**src/rtl/nipcb_recording_framer.sv**
```systemverilog
// nipcb_recording_framer: buffers 32-bit recording words and emits checksummed byte frames
//   clk, rst            clock, synchronous active-high reset
//   clear, flush        abort/zero pulse, partial-frame request pulse
//   fifo_empty/full/dout/rd   non-FWFT recording FIFO read side
//   m_tdata/tvalid/tready/tlast   byte stream toward the host link
//   busy, overflow, frame_count   status toward the register block
module nipcb_recording_framer #(
  parameter int FRAME_WORDS = 16,
  parameter logic [7:0] SYNC_BYTE = 8'hA5
) (
  input  logic        clk,
  input  logic        rst,
  input  logic        clear,
  input  logic        flush,
  input  logic        fifo_empty,
  input  logic        fifo_full,
  input  logic [31:0] fifo_dout,
  output logic        fifo_rd,
  output logic [7:0]  m_tdata,
  output logic        m_tvalid,
  input  logic        m_tready,
  output logic        m_tlast,
  output logic        busy,
  output logic        overflow,
  output logic [15:0] frame_count
);
  localparam int AW = (FRAME_WORDS > 1) ? $clog2(FRAME_WORDS) : 1;
  localparam logic [8:0] FW = 9'(FRAME_WORDS);
  typedef enum logic [2:0] {COLLECT, HDR, SEQ, LEN, FLAGS, PAYLOAD, CSUM} state_t;
  state_t state, state_n;
  logic [31:0] mem [FRAME_WORDS];
  logic [7:0] count, seq, len, csum, csum_n, pbyte, dn;
  logic [9:0] bidx, bidx_n;
  logic [31:0] word;
  logic flush_pend, rd_inflight, ovf_frame, fl, hs, ovf_cond, entry, idle_drop;
  assign hs = m_tvalid & m_tready;
  assign fifo_rd = (state == COLLECT) & ~fifo_empty & ~flush_pend &
                   (({1'b0, count} + {8'b0, rd_inflight}) < FW);
  assign ovf_cond = fifo_full & ~fifo_rd;
  assign busy = ~((state == COLLECT) & (count == 8'd0));
  assign entry = (state == COLLECT) & (state_n == HDR);
  // a flush with nothing buffered and nothing in flight is simply dropped
  assign idle_drop = (state == COLLECT) & flush_pend & (count == 8'd0) & ~rd_inflight;
  always_comb begin
    state_n = state;
    bidx_n = bidx;
    case (state)
      COLLECT: state_n = (({1'b0, count} == FW) || (flush_pend && count != 8'd0 && !rd_inflight)) ? HDR : COLLECT;
      HDR:     state_n = hs ? SEQ : HDR;
      SEQ:     state_n = hs ? LEN : SEQ;
      LEN:     state_n = hs ? FLAGS : LEN;
      FLAGS: begin
        state_n = hs ? PAYLOAD : FLAGS;
        bidx_n = hs ? 10'd0 : bidx;
      end
      PAYLOAD: begin
        state_n = (hs && bidx == {len, 2'b00} - 10'd1) ? CSUM : PAYLOAD;
        bidx_n = (hs && state_n == PAYLOAD) ? bidx + 10'd1 : bidx;
      end
      CSUM:    state_n = hs ? COLLECT : CSUM;
      default: state_n = COLLECT;
    endcase
  end
  // output bytes are computed for the next state so they come out of registers
  assign word = mem[bidx_n[AW+1:2]];
  assign pbyte = word[{bidx_n[1:0], 3'b000} +: 8];
  assign csum_n = hs ? csum ^ m_tdata : csum;
  assign dn = (state_n == HDR)     ? SYNC_BYTE :
              (state_n == SEQ)     ? seq :
              (state_n == LEN)     ? len :
              (state_n == FLAGS)   ? {7'b0, fl} :
              (state_n == PAYLOAD) ? pbyte :
              (state_n == CSUM)    ? csum_n : 8'd0;
  always_ff @(posedge clk)
    if (rd_inflight) mem[count[AW-1:0]] <= fifo_dout;
  always_ff @(posedge clk) begin
    if (rst || clear) begin
      state <= COLLECT;
      count <= '0;
      seq <= '0;
      len <= '0;
      csum <= '0;
      bidx <= '0;
      fl <= 1'b0;
      flush_pend <= 1'b0;
      rd_inflight <= 1'b0;
      ovf_frame <= 1'b0;
      overflow <= 1'b0;
      frame_count <= '0;
      m_tdata <= '0;
      m_tvalid <= 1'b0;
      m_tlast <= 1'b0;
    end else begin
      state <= state_n;
      bidx <= bidx_n;
      m_tvalid <= state_n != COLLECT;
      m_tdata <= dn;
      m_tlast <= state_n == CSUM;
      rd_inflight <= fifo_rd;
      overflow <= overflow | ovf_cond;
      flush_pend <= flush | (flush_pend & ~entry & ~idle_drop);
      ovf_frame <= entry ? 1'b0 : ovf_frame | ovf_cond;
      fl <= entry ? ovf_frame | ovf_cond : fl;
      len <= entry ? count : len;
      csum <= entry ? 8'd0 : csum_n;
      count <= (state == CSUM && hs) ? 8'd0 : rd_inflight ? count + 8'd1 : count;
      seq <= (state == CSUM && hs) ? seq + 8'd1 : seq;
      frame_count <= (state == CSUM && hs) ? frame_count + 16'd1 : frame_count;
    end
  end
endmodule

```
**config.mk**
```make
export PLATFORM = ihp-sg13g2
export DESIGN_NAME = nipcb_recording_framer
export DESIGN_NICKNAME = d
export VERILOG_FILES = /design/src/rtl/nipcb_recording_framer.sv
export SDC_FILE = /design/constraint.sdc
export NUM_CORES = 1
export LEC_CHECK = 0
export CORE_ASPECT_RATIO = 1.2
export CORE_MARGIN = 20
export CORE_UTILIZATION = 40
export DETAILED_ROUTE_END_ITERATION = 6
export DONT_BUFFER_PORTS = 1
export GPL_ROUTABILITY_DRIVEN = 0
export SYNTH_ARGS = -nofsm -noshare
export SYNTH_HDL_FRONTEND = slang
export SYNTH_SLANG_ARGS = --single-unit
```
**constraint.sdc**
```tcl
create_clock -name clk -period 2.1 [get_ports clk]
set_clock_uncertainty 0.15 [all_clocks]
set_input_delay 0.21 -clock clk [delete_from_list [all_inputs] [get_ports clk]]
set_output_delay 0.21 -clock clk [all_outputs]
set_load 0.05 [all_outputs]
```
==> qor.txt, run 1 <==
R2r setup slk: -0.67 ns
Area post-placement: 58000 um^2
GR Layer Usage Metal3: 14.2%
Initial core utilization: 40.3%
Layout fillers: 6934
Most Crowded Layer GR: Metal2
Synth Area per Inst: 23.2 um^2
Vias in the first global route: 20400
Worst-path clk slew: 0.02 ns
Routed WL: 116000 um
Die Height: 436 um
Critical path cell sequence: nor4_2 > xnor2_1 > a221oi_1 > buf_2 > buf_4 > nor4_2 > o21ai_1 > a21oi_2 > buf_8 > buf_1 > nor2_2 > buf_8 > buf_2 > nand3_1 > nand3_1 > nor4_1 > nor4_2 > o21ai_1
Syn. warnings: 1
TritonCTS buffer count: 91
Gr ovfl total: 0
Largest net degree at the start of global routing: 17
Area delta synth->final: 23.5%
Antenna violations before repair: 0
Critical path fanouts, max: 8
Max-Cap Viols: 0
Antenna viol nets, final: 0
RSZ-0062 raised after global routing: true
Synth area leader: dfrbpq_1
Multiplexer share of the synthesized area: 26.1%
Grt Metal4 use: 0.196%
Power consumption: 26400 uW
Global-route wire length before repair: 166000 um
Final instance area: 64600 um^2
Multi-input logic area: 20600 um^2
CTS H-Tree Depth: 4
Simple-gate share of the synthesized area: 9.45%
Core ar.: 130000 um^2
Capture point of the critical path: m_tdata[3]$_SDFF_PP0_
Nets: 3241
Core Rows: 104
Worst setup EP type: flop
Violated checks: fanout limit, setup timing
Worst Reg-to-Reg Cells: 18
Leak: 4.53 uW
Reg2Reg Launch Point: len[0]$_SDFFE_PP0P_
Fin crit period: 2.77 ns
Terminus of the critical flop-to-flop path: m_tdata[3]$_SDFF_PP0_
GRT Overall Usage: 9.09%
Setup ws final: -0.667 ns
Synthesized area: 52300 um^2
Compound-Gate Fraction of Synth Area: 2.44%
Ranking of synthesized cells by area: dfrbpq_1, mux2_1, mux4_1
Slew @ Worst Pin: 0.537 ns
Drt drc: 0
Final Hold Viols: 0
Routed vias: 19600
Buffers on Ports: 0
Metal2 global-route usage: 22.8%
Count of final setup violators: 8
Most frequent cells in the layout: tiehi, mux2_1, dfrbpq_1
CTS tree: done
Flip-flop and latch area: 28800 um^2
N_taps: 0
CTS Root Cell: buf_16
Worst Path Required: 2.16 ns
Synth top area share: 55.1%
Post-DP HPWL: 84600 um
Worst path max stage delay: 0.30 ns
CP arrival: 2.82 ns
Most common cell after layout, fill and taps aside: tiehi
Drt wl/cell: 36.0 um
DR vias/cell: 6.11
Clk sink count: 588
Worst Setup SP: len[0]$_SDFFE_PP0P_
Worst-Skew Late Latency: 0.34 ns
Main synth FF type: dfrbpq_1
Netlist cell types: 39
Largest delay share family, worst path: simple AND/OR/NAND/NOR gates
Die ar.: 161000 um^2
Inserted Diodes: 0
Share of layout cells above drive strength 1: 10.7%
Starting DRT DRC Count: 1217
#FFs+latches synth: 588
WP buf/inv: 6
Max VDD drop: 7.99 mV
CP Depth: 18
Die span in x: 370 um
Fmax achieved: 361 MHz
Seq/Total Area, Yosys: 55.1%
Pins over their fanout limit: 1
I/O pin cnt: 68
Slowest-stage cell, CP: nor4_1
Clock Tree Buf Depth: 3
Cell count after synthesis: 2251
Fin Setup TNS: -4.90 ns
Main combinational cell family by area after synthesis: multiplexers
Startpoint types: flop
PwrDens: 409 nW/um^2
Most Frequent Cell on Critical Path: nor4_2
XOR/XNOR Fraction of Synth Area: 1.28%
Crit Path Category: reg -> reg
DRT Pass-1 Iters: 5
Fin crit share: 132%
Status: complete, but fails checks
HP Class: in -> reg
Max transition margin: 78.6%
Slew Viols, Final: 0
Smallest hold slack: 0.106 ns
[where the power goes]
| group | internal [uW] | switching [uW] |
|---|---|---|
| Clock | 6710 | 3460 |
| Combinational | 321 | 408 |
| Sequential | 15400 | 89.4 |
| Total | 22500 | 3950 |
[final cells by class]
| class | instances | share of cell area [%] |
|---|---|---|
| flip-flops and latches | 588 | 44.6 |
| multi-input cells | 1400 | 31.9 |
| repair buffers | 524 | 9.99 |
| clock buffers | 97 | 6.81 |
| tie cells | 588 | 6.61 |
| inverters | 9 | 0.0758 |
| clock inverters | 1 | 0.0169 |
[how the worst min path moves through the flow]
stage	slack [ns]	cells past startpoint	to	start
after floorplan	0.12	2	ovf_frame$_SDFF_PP0_	ovf_frame$_SDFF_PP0_
after global placement	0.15	2	ovf_frame$_SDFF_PP0_	ovf_frame$_SDFF_PP0_
after detailed placement	0.15	2	ovf_frame$_SDFF_PP0_	ovf_frame$_SDFF_PP0_
after CTS	0.03	5	seq[0]$_SDFFE_PP0P_	m_tready
after global routing	0.06	5	seq[0]$_SDFFE_PP0P_	m_tready
final	0.11	5	seq[0]$_SDFFE_PP0P_	m_tready
[worst register-to-register path, stage by stage, from the launching register on]
cell and delay (ns):
dfrbpq_1 0.18, nor4_2 0.22, xnor2_1 0.14, a221oi_1 0.09, buf_2 0.10, buf_4 0.08
nor4_2 0.18, o21ai_1 0.15, a21oi_2 0.11, buf_8 0.13, buf_1 0.16, nor2_2 0.09
buf_8 0.10, buf_2 0.09, nand3_1 0.04, nand3_1 0.10, nor4_1 0.30, nor4_2 0.12
o21ai_1 0.10
[flip-flops by register name, indices dropped and copies added (netlist names)]
name	flops
mem	512
frame_count	16
bidx	10
count	8
csum	8
len	8
m_tdata	8
seq	8
state	3
fl	1
flush_pend	1
m_tlast	1
m_tvalid	1
overflow	1
ovf_frame	1
rd_inflight	1
[timing repair]
action | 4_1_cts | 5_1_grt
hold buffers | 39 | 0
endpoints found under the setup margin | 12 | 13
pin swaps | 40 | 34
hold endpoints to repair | 520 | 0
setup buffers | 21 | 14
gates resized for setup | 73 | 22
[layer usage]
layer | routed length [um] | vias to the layer above | share of wire (%)
Metal2 | 61400 | 9213 | 53
Metal5 | 5 | - | 0.0043
Metal1 | - | 9827 | -
Metal3 | 49500 | 542 | 43
Metal4 | 4530 | 2 | 3.9
[stage by stage]
step	instances	utilization (%)	setup slack, ns
detailed placement	2972	44.8	-0.805
floorplan	2838	-	-0.173
global placement	2971	44.7	-0.782
CTS	3129	49.3	-0.586
global route	3207	49.8	-0.858
finish	3207	49.8	-0.667
[cells by family (layout without fill, tap and decap cells)]
family | count (synthesis) | count (layout)
AOI/OAI and AO/OA | 123 | 123
buffers and inverters | 262 | 631
muxes | 666 | 666
and+or+nand+nor | 565 | 565
other | 1 | 588
xor gates and xnor gates | 46 | 46
DFF | 588 | 588
[Yosys cell counts, drive strengths merged, types with 3 or more instances]
master  instances
mux2          589
dfrbpq        588
buf           253
nand2         169
nor2          147
mux4           77
nand3          71
o21ai          53
a21oi          35
nor3           34
xor2           28
nand2b         26
nor4           25
nand4          20
a221oi         19
or2            19
and2           18
xnor2          18
nor2b          10
a22oi           9
and3            9
inv             9
a21o            7
nand3b          7
and4            5
or4             3
No activity file was read; power rests on OpenSTA's default activity.
==> inputs of run 2 (changes only) <==
--- a/config.mk
+++ b/config.mk
@@ -5,7 +5,7 @@
 export SDC_FILE = /design/constraint.sdc
 export NUM_CORES = 1
 export LEC_CHECK = 0
-export CORE_ASPECT_RATIO = 1.2
+export CORE_ASPECT_RATIO = 1.5
 export CORE_MARGIN = 20
 export CORE_UTILIZATION = 40
 export DETAILED_ROUTE_END_ITERATION = 6
==> run 2 against run 1 <==
The run still ends with fanout limit, setup timing unresolved; clock-buffer cell count did not move; register-to-register slack improved by 0.10 ns; worst setup slack improved by 0.10 ns; via count rose by 1.8%; sequential share of layout area fell by 0.12 points; non-clock buffer count rose by 41; final area rose by 0.29%; fmax rose by 3.9%; total power barely moved; combinational power rose by 5.5%; critical path depth fell by 1; clock power barely moved; largest power group unchanged.
==> qor.txt, run 2 (synthesis results as in run 1) <==
Most Frequent Cell on Critical Path: buf_4
Area post-placement: 58200 um^2 (+0.33%)
Slowest-stage cell, CP: or4_1
Buffers on Ports: 0 (unchanged)
Max transition margin: 84.0% (+5.4 points)
Slew Viols, Final: 0 (unchanged)
Worst Path Required: 2.16 ns (about the same)
Gr ovfl total: 0 (unchanged)
Status: complete, but fails checks
Drt drc: 0 (unchanged)
Drt wl/cell: 36.0 um (about the same)
Most frequent cells in the layout: tiehi, mux2_1, dfrbpq_1
Fmax achieved: 376 MHz (+3.9%)
Global-route wire length before repair: 166000 um (+0.13%)
Violated checks: fanout limit, setup timing
Critical path fanouts, max: 4 (-4)
Initial core utilization: 40.5% (+0.13 points)
TritonCTS buffer count: 91 (unchanged)
Worst setup EP type: flop
Metal3 wire len: 45000 um (-9.1%)
Critical path cell sequence: nor4_2 > nand3_1 > mux2_2 > buf_4 > buf_8 > or4_1 > a21oi_1 > or2_2 > buf_4 > nor2_2 > buf_8 > buf_2 > a22oi_1 > a21o_1 > nand4_1 > buf_4 > o21ai_1
Most common cell after layout, fill and taps aside: tiehi
Die span in x: 335 um (-9.4%)
DRT Pass-1 Iters: 5 (unchanged)
Inserted Diodes: 0 (unchanged)
Post-DP HPWL: 86100 um (+1.8%)
I/O pin cnt: 68 (unchanged)
Fin crit share: 127% (-5.0 points)
PwrDens: 408 nW/um^2 (-0.23%)
Metal2 Wirelength: 65900 um (+7.2%)
CTS H-Tree Depth: 4 (unchanged)
RSZ-0062 raised after global routing: true
Area delta synth->final: 23.9%
CP arrival: 2.72 ns (-0.10 ns)
Max-Cap Viols: 0 (unchanged)
DR vias/cell: 6.14 (+0.50%)
Vias in the first global route: 20300 (-0.45%)
Place WS: -0.756 ns (+0.0492 ns)
Routed vias: 19900 (+1.8%)
Setup ws final: -0.563 ns (+0.104 ns)
Starting DRT DRC Count: 1118 (-8.1%)
Worst-Skew Late Latency: 0.34 ns (about the same)
Crit Path Category: reg -> reg
CTS tree: done
Antenna viol nets, final: 0 (unchanged)
Slew @ Worst Pin: 0.402 ns (-0.135 ns)
Antenna violations before repair: 3 (+3)
Core Rows: 116 (+12%)
Count of final setup violators: 8 (unchanged)
Max VDD drop: 5.22 mV (-35%)
Die ar.: 162000 um^2 (+0.30%)
Routed WL: 117000 um (+1.2%)
Worst-path clk slew: 0.02 ns (about the same)
Final Util: 50.1% (+0.30 points)
HP Class: in -> reg
Clock Tree Buf Depth: 3 (unchanged)
Largest net degree at the start of global routing: 17 (unchanged)
Nets: 3282 (+1.3%)
Final Hold Viols: 0 (unchanged)
Clk sink count: 588 (unchanged)
Top routing layer used: Metal5
Pins over their fanout limit: 1 (unchanged)
N_taps: 0 (unchanged)
GRT Overall Usage: 9.07% (-0.017 points)
CTS Root Cell: buf_16
Max FFs per register: 512 (unchanged)
Smallest hold slack: 0.114 ns (+0.00845 ns)
Final instance area: 64800 um^2 (+0.29%)
Metal4 WL: 5980 um (+32%)
Worst path max stage delay: 0.24 ns (-0.06 ns)
Core ar.: 129000 um^2 (-0.31%)
Leak: 4.48 uW (-1.0%)
Share of layout cells above drive strength 1: 12.2% (+1.5 points)
Die Height: 483 um (+11%)
Fin crit period: 2.66 ns (-0.104 ns)
Fin Setup TNS: -4.16 ns (+0.743 ns)
Startpoint types: flop
## run 2: changes by cell type in the layout (fill, tap and decap cells not counted), moves of 6 or more
cell	before	now
buf_1	297	317
buf_2	74	89
buf_16	124	109
nor3_1	26	20
nor3_2	8	14
nor2_1	134	126
buf_8	55	70
buf_4	32	38
nor2_2	13	21
## run 2: routing by layer
| metal | track usage (%) | up-vias |
|---|---|---|
| Metal1 | - | 9904 |
| Metal3 | 12.5 | 560 |
| Metal4 | 0.732 | 6 |
| Metal5 | 0 | - |
| Metal2 | 24.3 | 9463 |
## run 2: where the power goes
part / internal, uW / switching [uW]
sequential: 15400 / 83.4
combinational: 336 / 433
clock: 6710 / 3440
## run 2: repair_timing
item	CTS	global route
setup buffers	16	31
endpoints found under the hold margin	522	0
gates resized for setup	50	66
hold buffers	39	0
pin swaps	30	50
endpoints found under the setup margin	11	17
## run 2: critical path: cells and delay by family, from the launching register on
kind                   cells  cell delay [ns]
AND/OR/NAND/NOR            6             0.99
buffers and inverters      6             0.60
AO/OA/AOI/OAI              4             0.43
flip-flops                 1             0.18
multiplexers               1             0.18
## run 2: path summary, 6_finish.rpt
path / slack [ns] / depth (start not counted) / to / start
max: -0.56 / 17 / m_tdata[3]$_SDFF_PP0_ / len[1]$_SDFFE_PP0P_
min: 0.11 / 3 / rd_inflight$_SDFF_PP0_ / rst
max reg2reg: -0.56 / 17 / m_tdata[3]$_SDFF_PP0_ / len[1]$_SDFFE_PP0P_
min reg2reg: 0.15 / 2 / ovf_frame$_SDFF_PP0_ / ovf_frame$_SDFF_PP0_
## run 2: layout make-up
| cell class | count | area (um^2) |
|---|---|---|
| multi-input combinational | 1400 | 20700 |
| tie | 588 | 4270 |
| clock buffer | 97 | 4400 |
| sequential | 588 | 28800 |
| inverter | 9 | 49.0 |
| clock inverter | 1 | 10.9 |
| fill | 6959 | 64400 |
| timing repair buffer | 565 | 6490 |
## run 2: stage by stage
stage / total power (uW) / std cells
after floorplan: 16100 / 2838
after global routing: 27000 / 3248
after global placement: 16200 / 3003
after detailed placement: 16200 / 3003
final: 26400 / 3248
after CTS: 26400 / 3155
